$ cat src/rtl/rx_fifo.sv
// ============================================================================
// Module   : rx_fifo
// Purpose  : UART receive FIFO. Entries carry a framing-error tag, the head
//            entry is always visible on the outputs, and the block reports
//            full, empty, overrun, fill-level and idle-timeout status.
// Revision : 1.0  initial release
// ============================================================================
`default_nettype none

module rx_fifo #(
  parameter int DEPTH   = 8,
  parameter int WIDTH   = 8,
  parameter int THRESH  = 4,
  parameter int TIMEOUT = 32
) (
  input  logic                     clk,
  input  logic                     reset,
  input  logic                     en,
  input  logic                     push,
  input  logic [WIDTH-1:0]         data_in,
  input  logic                     fe_in,
  input  logic                     pop,
  input  logic                     clr_ovr,
  output logic [WIDTH-1:0]         data_out,
  output logic                     fe_out,
  output logic                     rxff,
  output logic                     rxfe,
  output logic                     ovr,
  output logic [$clog2(DEPTH):0]   count,
  output logic                     rx_int,
  output logic                     rx_tmo
);

  localparam int                C_AW   = $clog2(DEPTH);
  localparam int                C_TW   = $clog2(TIMEOUT + 1);
  localparam logic [C_AW:0]     C_FULL = (C_AW + 1)'(DEPTH);
  localparam logic [C_AW:0]     C_THR  = (C_AW + 1)'(THRESH);
  localparam logic [C_TW-1:0]   C_TMO  = C_TW'(TIMEOUT);

  logic [WIDTH:0]    r_mem [DEPTH];
  logic [C_AW-1:0]   r_wr_ptr;
  logic [C_AW-1:0]   r_rd_ptr;
  logic [C_AW:0]     r_count;
  logic              r_ovr;
  logic [C_TW-1:0]   r_idle;
  logic              r_tmo;

  logic              w_full;
  logic              w_empty;
  logic              w_pop;
  logic              w_push;
  logic              w_drop;
  logic [C_TW-1:0]   w_idle_nxt;
  logic [WIDTH:0]    w_head;

  assign w_full  = (r_count == C_FULL);
  assign w_empty = (r_count == '0);
  assign w_pop   = en & pop & ~w_empty;
  // A pop in the same cycle frees the slot, so a push into a full FIFO is still accepted.
  assign w_push  = en & push & (~w_full | w_pop);
  assign w_drop  = en & push & w_full & ~w_pop;

  always_ff @(posedge clk or negedge reset) begin
    if (!reset) begin
      for (int i = 0; i < DEPTH; i++) begin
        r_mem[i] <= '0;
      end
    end else if (w_push) begin
      r_mem[r_wr_ptr] <= {fe_in, data_in};
    end
  end

  always_ff @(posedge clk or negedge reset) begin
    if (!reset) begin
      r_wr_ptr <= '0;
      r_rd_ptr <= '0;
      r_count  <= '0;
    end else begin
      if (w_push) r_wr_ptr <= r_wr_ptr + C_AW'(1);
      if (w_pop)  r_rd_ptr <= r_rd_ptr + C_AW'(1);
      case ({w_push, w_pop})
        2'b10:   r_count <= r_count + (C_AW + 1)'(1);
        2'b01:   r_count <= r_count - (C_AW + 1)'(1);
        default: r_count <= r_count;
      endcase
    end
  end

  // Set has priority over clear when both happen on the same edge.
  always_ff @(posedge clk or negedge reset) begin
    if (!reset) begin
      r_ovr <= 1'b0;
    end else if (w_drop) begin
      r_ovr <= 1'b1;
    end else if (clr_ovr) begin
      r_ovr <= 1'b0;
    end
  end

  always_comb begin
    w_idle_nxt = r_idle;
    if (w_push || w_pop || w_empty) begin
      w_idle_nxt = '0;
    end else if (en && (r_idle != C_TMO)) begin
      w_idle_nxt = r_idle + C_TW'(1);
    end
  end

  always_ff @(posedge clk or negedge reset) begin
    if (!reset) begin
      r_idle <= '0;
      r_tmo  <= 1'b0;
    end else begin
      r_idle <= w_idle_nxt;
      r_tmo  <= (w_idle_nxt == C_TMO);
    end
  end

  assign w_head   = r_mem[r_rd_ptr];
  assign data_out = w_empty ? '0 : w_head[WIDTH-1:0];
  assign fe_out   = w_empty ? 1'b0 : w_head[WIDTH];
  assign rxff     = w_full;
  assign rxfe     = w_empty;
  assign ovr      = r_ovr;
  assign count    = r_count;
  assign rx_int   = (r_count >= C_THR);
  assign rx_tmo   = r_tmo;

endmodule

`default_nettype wire

$ cat config.mk
export PLATFORM = asap7
export DESIGN_NAME = rx_fifo
export DESIGN_NICKNAME = d
export VERILOG_FILES = /design/src/rtl/rx_fifo.sv
export SDC_FILE = /design/constraint.sdc
export NUM_CORES = 1
export LEC_CHECK = 0
export BUFFER_PORTS_ARGS = -buffer_cell BUFx3_ASAP7_75t_R
export CAP_MARGIN = 40
export CORE_ASPECT_RATIO = 0.8
export CORE_UTILIZATION = 35
export CORNER = TC
export DETAILED_ROUTE_END_ITERATION = 10
export HOLD_SLACK_MARGIN = 8.0
export PLACE_DENSITY = 0.55
export REMOVE_ABC_BUFFERS = 1
export SYNTH_ARGS = -nofsm -noshare
export SYNTH_HDL_FRONTEND = slang
export SYNTH_SLANG_ARGS = --single-unit
$ cat constraint.sdc
# times in ps, capacitances in fF
create_clock -name clk -period 320 [get_ports clk]
set_clock_uncertainty 20 [all_clocks]
set_input_delay 32 -clock clk [delete_from_list [all_inputs] [get_ports clk]]
set_output_delay 32 -clock clk [all_outputs]
set_load 10 [all_outputs]
# After elaboration in Yosys (flattened, before gate mapping)
# Cells that the tools add are included.
# W data, S select, Z words.
# classes
addsub	5
n_lt_le_gt_ge	4
n_eq_ne	5
mux	13
n_bitwise	12
reduce_logical	7
# ops
cell	count
$bwmux W72	1
$bmux W9 S3	1
$demux W9 S3	1
$mux W9	3
$mux W6	2
$ge A4 B4 Y1 const B	2
$mux W8	1
$not A3 Y4	2
$pmux W4 S2	1
$add A3 B1 Y3 const B	2
$add A6 B1 Y6 const B	1
$and A1 B1 Y1	6
$eq A6 B6 Y1 const B	1
$ne A6 B6 Y1 const B	1
$add A4 B1 Y4 const B	1
$eq A4 B4 Y1 const B	1
$ge A4 B3 Y1 const B	1
$logic_not A4 Y1	1
$lt A4 B1 Y1 const B	1
$reduce_bool A2 Y1	2
$sub A4 B1 Y4 const B	1
$mux W1	3
$not A1 Y1	3
$eq A2 B1 Y1 const B	1
other kinds (4)	6
# totals
register_bits	90
inputBits	15
out_inout_bits	18
wordCells	60

# Longest topological paths before layout
# Gate-level depths: netlist (run 1).
# logic_depth
depth_word	9
ltp_mapped	8
depth_no_buf	8

# Least setup slack after synthesis (run 1)
# No wires, ideal clock.
# synth_path
path_type	reg-to-reg
from	reg r_count[2], in the netlist count[2]
to	reg r_count[2], in the netlist count[2]
setup_time_ps	18.9
arrival_time_ps	307.9
required_ps	281.1
path_slack_ps	-26.9
stages_incl_launch_ff	9
path_buffers	0
synth_period_minus_slack_ps	346.9
path_cell_list	DFFASRHQNx1 AND3x4 NAND2x2 INVx3 NOR3x1 FAx1 NOR2x1 AO32x1 XNOR2x2
# synth_via
elab_chain_len	7
elab_cells_between_ends	13
classes_between	2 x add/sub; 3 x eq/ne; 1 x mux; 5 x bitwise; 2 x reduce/logical
# synth_rtl
item	line	source
from (decl)	43	logic [C_AW:0] r_count;
from (signal assigned)	82	2'b10: r_count <= r_count + (C_AW + 1)'(1);
from (signal assigned)	83	2'b01: r_count <= r_count - (C_AW + 1)'(1);
from (signal assigned)	84	default: r_count <= r_count;
$logic_not A4 Y1 *	57	assign w_empty = (r_count == '0);
via rxfe	27	output logic rxfe,
$not A1 Y1 *	58	assign w_pop = en & pop & ~w_empty;
$and A1 B1 Y1 *	58	
$or A1 B1 Y1	60	assign w_push = en & push & (~w_full | w_pop);
$and A1 B1 Y1	60	
$eq A2 B1 Y1 / $eq A2 B2 Y1 (equally long branches)	81	case ({w_push, w_pop})
$pmux W4 S2 / $reduce_bool A2 Y1 (equally long branches)	n/a	
# The timed path passes the listed nets; every way through them passes the cells marked *.
# A chain may end at the register's enable or synchronous reset.

# Final worst setup path (run 1)
# layout_path
from	reg r_rd_ptr[0]
to	out fe_out
# layout_via
elab_chain_len	5
# layout_rtl
item	line	source
from (decl)	42	logic [C_AW-1:0] r_rd_ptr;
from (signal assigned)	80	if (w_pop) r_rd_ptr <= r_rd_ptr + C_AW'(1);
$not A3 Y4 (implied by the code)	119	assign w_head = r_mem[r_rd_ptr];
$bmux W9 S3	119	
$mux W9 (implied by the code) (2 in a row)	119	
$mux W1	121	assign fe_out = w_empty ? 1'b0 : w_head[WIDTH];
to (decl)	25	output logic fe_out,
# Every way passes these cells. The select of a mux whose other input is x is not followed.

==> reports/summary.txt, run 1 <==
Status: finished, violations left
Failing checks: setup timing
Reg2reg start: count[1]
Main synth FF type: DFFASRHQNx1
Adder-cell share of the synthesized area: 0.00289
Critical path launch point type: flop
Final hold slack: 9.98 ps
Post-Syn Area: 70.6 um2
#FFs+latches synth: 90
CP most frequent cell: BUFx6f
Tcrit/Tclk final: 1.13
Crit path max-delay cell type: DFFASRHQNx1
H-tree Lvls: 3
Switching share of power: 0.400
Peak supply drop: 9690 uV
Commonest cells post-synth: DFFASRHQNx1 (90), NAND2x1 (68), INVx1 (49), AO21x1 (47), NOR2x1 (47)
Switch Pwr: 0.835 mW
TritonCTS clock tree: done
Global-route wire length before repair: 2410 um
Hold WC Path Type: input pin to async pin
CP Cell Sequence: BUFx6f, BUFx12f, NAND2x1, OA211x2, OR3x1, AND3x1, BUFx6f
Number of global-route vias before repair: 4526
Cells after Synth: 483
DR vias: 5031
Crit Path Category: flop to output pin
MaxCap Viol Count: 0
Critical Path RT: 268 ps
Final hold viol count: 0
Crit path max-delay family: buffers and inverters
P_leak: 59.1 nW
Setup ws final: -42.6 ps
Critical path peak fanout: 9
Skew-Pair Late Insertion Delay: 66 ps
Total CTS buffers: 9
Setup violations, final: 9
Simple-Gate Fraction of Synth Area: 0.234
Xor/xnor share of the synthesized area: 0.0229
Sink Count: 90
Crit-path max cell delay: 62 ps
Tmin final: 363 ps
Combinational share of power: 0.560
Clock share of power: 0.108
Fmax: 2.76 GHz
Die X: 17.9 um
Worst Path Arrival: 311 ps
Initial Util: 0.359
Largest net degree at the start of global routing: 35
Core area: 197 um2
Layout area overhead: 22.7%
Top cell type by total area after synthesis: DFFASRHQNx1
Port buffer count: 32
WP buf/inv: 3
Seq/Total Area, Yosys: 0.483
Pint: 1.25 mW
Tot GR Track Use: 0.0733
Count of different cell masters after synthesis: 36
Avg Inst Size Synth: 0.146 um2
WL M4: 110 um
Seq pwr share: 0.332
Pins Over Slew Limit: 0
Vias per cell: 6.62
Largest family of logic cells by synthesized area: simple AND/OR/NAND/NOR gates
Share of the synthesized area in the top cell type: 0.483
Share of layout cells above drive strength 1: 0.323
Pwr Total: 2.09 mW
M3 WL: 745 um
Final Wtd Congestion: 0.549
Total wire length: 1530 um
Cell area after layout: 86.6 um2
Die H: 14.7 um
RSZ-0062 raised after global routing: yes
Antenna diodes: 0
Yosys warning count: 1
Fraction of synthesis flops using an asynchronous set or reset pin: 1.00
Worst Setup SP: r_rd_ptr[0]
CTS root buf: BUFx4
Rows: 46
Placed instance area: 79.1 um2
Avg WL per Cell: 2.01 um
Worst Tran Pin Value: 156 ps
Pwr Density: 24100 mW/mm2
Final antenna-violating net count: 0
First-pass DRT Iterations: 4
Top-count cell post-synth: DFFASRHQNx1
Dpl hpwl: 926 um
# nets final: 679
Area fraction in compound gates after synthesis: 0.176
Iteration-0 DRC Markers: 123
Dominant cells by area after synthesis: DFFASRHQNx1 (48%), NAND2x1 (8.4%), OA211x2 (6.1%)
# DRC: 0
Die ar.: 263 um2
Relative slew slack: 0.514
Gr ovfl total: 0
Routed M2 length: 644 um
Clock Pin Slew Worst Setup and Hold Paths: 28 ps
Ports: 33
Worst Setup End Kind: output pin
Max clock buf depth: 2
## cells in the final DEF (no fill, tap or decap), types with 18 or more instances in the layout
cell         Yosys  final
NOR2x1          47     47
BUFx2           14     47
OR3x1           26     26
OA21x2          28     28
AO21x1          47     47
BUFx6f          12     18
TIEHIx1          1     90
DFFASRHQNx1     90     90
OA211x2         37     37
INVx1           49     49
BUFx3            1     40
NAND2x1         68     68
## flip-flops by register name (all words and copies together) (netlist names)
name	flops
r_idle	6
rx_tmo	1
count	4
r_mem	72
r_rd_ptr	3
r_wr_ptr	3
ovr	1
## power by group through the flow
stage                     Clock [mW]  Sequential [mW]  Combinational (mW)
after global placement             0            0.704                1.03
final                          0.226            0.694                1.17
after floorplan                    0            0.744               0.795
after CTS                      0.229            0.695                1.16
after detailed placement           0            0.705                1.03
after global routing           0.239            0.704                1.22
## tightest hold or removal path, delay by kind of cell
| family | cells | cell delay, ps |
|---|---|---|
| buf+inv | 5 | 96 |
## cell families (layout without fill, tap and decap cells)
group | count (synthesis) | count (layout)
compound gates | 121 | 121
xor+xnor | 10 | 10
simple gates | 180 | 180
fa+ha+maj | 1 | 1
other cells | 1 | 90
buf+inv | 80 | 176
flops | 90 | 90
## per-stage QoR
| step | setup slack, ps | setup TNS, ps | utilization | std cells |
|---|---|---|---|---|
| global route | -55.1 | -478 | 0.441 | 760 |
| CTS | -42.5 | -374 | 0.440 | 759 |
| finish | -42.6 | -361 | 0.441 | 760 |
| floorplan | -166 | -2918 | - | 543 |
| global placement | 18.3 | 0 | 0.402 | 691 |
| detailed placement | 17.2 | 0 | 0.402 | 691 |
## what timing repair did
action,in CTS,in global routing
hold buffers,47,0
endpoints found under the setup margin,9,9
gates resized for setup,33,3
hold endpoints to repair,112,0
pin swaps,5,4
cloned,4,1
setup buffers,1,0
## routing by layer
layer,part of all wire,global-route usage
M6,0,0
M4,0.072,0.0174
M2,0.42,0.181
M5,0.020,0.0175
M7,0,0
M3,0.49,0.142
## cell type report
cell class | count | area [um2]
clock buffer | 13 | 1.71
clock inverter | 3 | 0.510
fill | 1023 | 110
inverter | 51 | 2.27
multi-input combinational | 312 | 30.8
sequential | 90 | 34.1
tap | 92 | 2.68
tie | 90 | 3.94
timing repair buffer | 109 | 10.6
## final timing paths
kind                              to  slack, ps  depth (start not counted)
hold / removal             r_mem[64]         10                          5
max in group asynchronous  r_mem[20]        200                          5
setup reg to reg            count[2]         11                          8
min in group clk           r_idle[1]         15                          5
setup / recovery              fe_out        -43                          7
hold reg to reg             r_mem[7]         49                          2
No activity file was read; power rests on OpenSTA's default activity.
==> run 2: changes to the inputs <==
- MAX_ROUTING_LAYER: default -> M5
- SKIP_CTS_REPAIR_TIMING: default -> 1
==> run 2 against run 1 <==
  * The run still ends with setup timing unresolved
  * Via count down 0.70%
  * Final area down 1.6%
  * Utilization down 0.70 points
  * Sequential share of layout area up 0.63 points
  * Setup slack worse by 1.3 ps
  * Wire length down 0.39%
  * Clock power down 13%
  * Flip-flop and latch count unchanged
  * Cell count down 0.79%
  * First-iteration DRC count down 0.81%
  * Critical endpoint is now data_out[2]
  * Largest power group unchanged
==> reports/summary.txt, run 2 (same netlist as run 1, synthesis figures left out) <==
Status: finished, violations left
Failing checks: setup timing
Vias per cell: 6.63
Tot GR Track Use: 0.0883
# nets final: 673
Max reg flops: 72
Clock Pin Slew Worst Setup and Hold Paths: 27 ps
Die X: 17.9 um
RSZ-0062 raised after global routing: yes
Die H: 14.7 um
Pwr Density: 23700 mW/mm2
Largest net degree at the start of global routing: 41
Core area: 197 um2
Dpl hpwl: 929 um
Setup_tns: -355 ps
Avg WL per Cell: 2.02 um
Biggest register: r_mem
Die ar.: 263 um2
Total wire length: 1520 um
Crit path max-delay cell type: DFFASRHQNx1
Worst Path Arrival: 312 ps
M3 usage: 0.127
Worst Setup End Kind: output pin
Inst Count DP: 691
Hold WC Path Type: input pin to async pin
# DRC: 0
Max clock buf depth: 2
Number of global-route vias before repair: 4211
MaxCap Viol Count: 0
H-tree Lvls: 3
Most frequent cells in the layout: DFFASRHQNx1 (90), TIEHIx1 (90), NAND2x1 (67)
TritonCTS clock tree: done
Tcrit/Tclk final: 1.14
Iteration-0 DRC Markers: 122
Setup violations, final: 9
GR Layer Usage M4: 0.0177
Final Wtd Congestion: 0.590
Critical path launch point type: flop
Layout area overhead: 20.7%
Cell Count, Final, Fillers Out: 754
Peak supply drop: 9210 uV
Sink Count: 90
Pins Over Slew Limit: 0
M2 Use GR: 0.170
Total CTS buffers: 9
Gr ovfl total: 0
Critical path peak fanout: 10
CP Cell Sequence: BUFx6f, BUFx6f, NAND2x1, OA211x2, OR3x1, AND3x1, BUFx4f
CP most frequent cell: BUFx6f
Antenna diodes: 0
Port buffer count: 32
Final hold viol count: 0
Fmax: 2.75 GHz
Top Usage Layer GRT: M2
Setup ws final: -43.8 ps
DR vias: 4996
P_leak: 57.3 nW
Skew-Pair Late Insertion Delay: 66 ps
Crit-path max cell delay: 62 ps
Crit Path Category: flop to output pin
CTS root buf: BUFx4
Worst Tran Pin Value: 157 ps
First-pass DRT Iterations: 4
Rows: 46
Flop-to-flop setup slack: 3 ps
Global-route wire length before repair: 2250 um
Critical Path RT: 268 ps
Share of layout cells above drive strength 1: 0.319
Relative slew slack: 0.509
Ports: 33
Final antenna-violating net count: 0
Initial Util: 0.359
Tmin final: 364 ps
[run 2: cell types whose count changed in the layout (fill, tap and decap cells not counted)]
cell,previous run,this run
NAND2x2,1,2
INVx5,1,0
BUFx10,3,0
BUFx8,1,2
BUFx2,47,43
INVx3,1,2
INVx6,0,1
NAND2x1,68,67
CKINVDCx5p33,1,0
BUFx6f,18,14
BUFx3,40,42
BUFx12f,4,2
BUFx4f,0,4
[run 2: area by class of cell]
class | count | area [um2]
fillers | 1016 | 111
clock inverters | 3 | 0.277
clock buffers | 13 | 1.41
multi-input cells | 312 | 30.8
flip-flops and latches | 90 | 34.1
tie cells | 90 | 3.94
inverters | 51 | 2.27
well taps | 92 | 2.68
repair buffers | 103 | 9.70
[run 2: critical path: cells and delay by family, from the launching register on]
kind,cells,cell delay [ps]
buf+inv,3,82
flops,1,62
simple gates,3,61
compound gates,1,38
[run 2: metal layers]
metal  wire length [um]  vias up
M3                  718      251
M2                  665     2851
M4                  106       36
M6                    0        0
M5                   33        0
M1                    -     1858
M7                    0        -
[run 2: report_power, final]
| part | total (mW) | switching, mW | internal (mW) |
|---|---|---|---|
| Sequential | 0.695 | 0.135 | 0.560 |
| Clock | 0.197 | 0.114 | 0.0826 |
| Combinational | 1.13 | 0.574 | 0.554 |
[run 2: worst paths after layout]
| kind | startpoint | cells after the start | endpoint |
|---|---|---|---|
| worst max-delay path | r_rd_ptr[0] | 7 | data_out[2] |
| worst min-delay path | reset | 5 | r_mem[64] |
| worst max register to register | count[1] | 7 | r_mem[48] |
| worst min register to register | r_mem[7] | 2 | r_mem[7] |
| max in group asynchronous | reset | 5 | r_mem[20] |
| min in group clk | en | 5 | r_idle[1] |
[run 2: stage by stage]
step	util	cell area, um2	hold slack [ps]	worst slack (ps)	total power [mW]
2_1_floorplan	-	71.1	-9.16	-166	1.54
3_3_place_gp	0.402	79.1	22.0	18.2	1.74
3_5_place_dp	0.402	79.1	22.2	17.3	1.74
4_1_cts	0.411	80.8	-55.4	-53.6	1.94
5_1_grt	0.434	85.2	11.0	-52.5	2.09
6_report	0.434	85.2	10.9	-43.8	2.02
==> run 3: changes to the inputs <==
- CORE_UTILIZATION: 35 -> 44
- PLACE_DENSITY: 0.55 -> 0.65
- clock period: 320 -> 302 ps (I/O delays scaled with it)
==> run 3 against run 2 <==
  * The flow still finishes with violations (setup timing)
  * Highest routed layer unchanged
  * Clock-buffer cell count increased by 3
  * Critical endpoint unchanged
  * Largest power group unchanged
  * Clock power increased by 19%
  * Utilization grew 14 points
  * Via count rose by 3.6%
  * Global-route usage up 1.5 points
  * Worst hold slack gained 4.0 ps
  * Largest cell class unchanged
==> reports/summary.txt, run 3 (same netlist as run 1, synthesis figures left out) <==
Status: finished, violations left
Ports: 33
Final hold viol count: 0
Gr ovfl total: 0
Max clock buf depth: 2
Layout area overhead: 27.0%
Worst Tran Pin Value: 197 ps
Reg2reg end: count[0]
Initial Util: 0.452
Port buffer count: 32
Worst Min Path Start: push
Skew-Pair Late Insertion Delay: 66 ps
Setup violations, final: 29
RSZ-0062 raised after global routing: yes
# DRC: 0
Pwr Total: 2.24 mW
Dpl hpwl: 913 um
Avg WL per Cell: 2.00 um
Worst Setup End Kind: output pin
CP Cell Sequence: BUFx6f, BUFx12f, NAND2x1, OA211x2, OR3x1, AND3x1, BUFx6f
Failing checks: setup timing
Number of global-route vias before repair: 4337
Worst Path Arrival: 306 ps
Relative slew slack: 0.385
Global-route wire length before repair: 2180 um
Iteration-0 DRC Markers: 110
WHS Path Cells: 5
Peak supply drop: 7560 uV
Hold WC Path Type: input pin to flop
Final Wtd Congestion: 0.579
Pwr Density: 25000 mW/mm2
P_leak: 65.2 nW
Hold endpoint: r_idle[0]
Antenna diodes: 0
Core area: 156 um2
CP most frequent cell: BUFx6f
Tmin final: 356 ps
Worst R2R Path Depth: 9
Reg2reg start: count[1]
Tcrit/Tclk final: 1.18
Share of layout cells above drive strength 1: 0.353
Critical Path RT: 252 ps
Crit Path Category: flop to output pin
MaxCap Viol Count: 0
Die ar.: 215 um2
H-tree Lvls: 3
Largest net degree at the start of global routing: 43
DR vias: 5176
Setup_tns: -550 ps
Filler cell count: 825
Max reg flops: 72
Fmax: 2.81 GHz
Flop-to-flop setup slack: -17 ps
Critical path peak fanout: 9
Pins Over Slew Limit: 0
TritonCTS clock tree: done
Clock Pin Slew Worst Setup and Hold Paths: 25 ps
Biggest register: r_mem
Final antenna-violating net count: 0
Total wire length: 1540 um
CTS root buf: BUFx4
Crit path max-delay cell type: DFFASRHQNx1
Most frequent cells in the layout: DFFASRHQNx1 (90), TIEHIx1 (90), NAND2x1 (68)
Die X: 16.2 um
Critical path launch point type: flop
First-pass DRT Iterations: 4
Crit-path max cell delay: 61 ps
Sink Count: 90
Die H: 13.3 um
Setup ws final: -54.2 ps
Vias per cell: 6.74
Total CTS buffers: 9
# nets final: 697
Rows: 41
Tot GR Track Use: 0.103
## run 3: critical path, delay by kind of cell (launching register included)
family,cells,cell delay [ps]
compound gates,1,39
flops,1,61
buf+inv,3,75
simple gates,3,59
## run 3: how the worst max path moves through the flow
stage / start / to / slack [ps] / cells after the start
floorplan: r_rd_ptr[0] / data_out[0] / -182 / 3
global placement: count[3] / r_mem[31] / 10 / 7
detailed placement: count[0] / rx_tmo / 6 / 6
CTS: r_rd_ptr[0] / data_out[0] / -66 / 6
global route: r_rd_ptr[0] / data_out[2] / -65 / 7
finish: r_rd_ptr[0] / data_out[2] / -54 / 7
## run 3: final cells by class
type / instances / area [um2] / share of cell area
Sequential cell: 90 / 34.1 / 0.381
Multi-Input combinational cell: 312 / 31.8 / 0.355
Timing Repair Buffer: 127 / 13.0 / 0.145
Tie cell: 90 / 3.94 / 0.0439
Tap cell: 82 / 2.39 / 0.0267
Inverter: 51 / 2.30 / 0.0257
Clock buffer: 16 / 2.00 / 0.0223
## run 3: report_power, final
group	internal, mW	total, mW	switching, mW
clock	0.121	0.235	0.115
combinational	0.646	1.27	0.625
sequential	0.594	0.737	0.143
total	1.36	2.24	0.883
## run 3: per-stage QoR
step,std cells,util,instance area (um2),setup slack (ps),hold WS (ps)
3_3_place_gp,693,0.512,80.0,10.4,20.5
5_1_grt,768,0.574,89.6,-65.3,11.1
6_report,768,0.574,89.6,-54.2,14.9
4_1_cts,709,0.525,82.0,-66.3,-54.7
2_1_floorplan,543,-,71.1,-182,-11.0
3_5_place_dp,693,0.512,80.0,5.63,20.9
## run 3: per-layer routing
metal | vias up | global-route usage | routed length, um
M6 | 0 | - | 0
M1 | 1906 | - | -
M3 | 343 | 0.149 | 733
M4 | 38 | 0.0276 | 173
M7 | - | - | 0
M5 | 0 | 0.0165 | 26
M2 | 2889 | 0.196 | 601
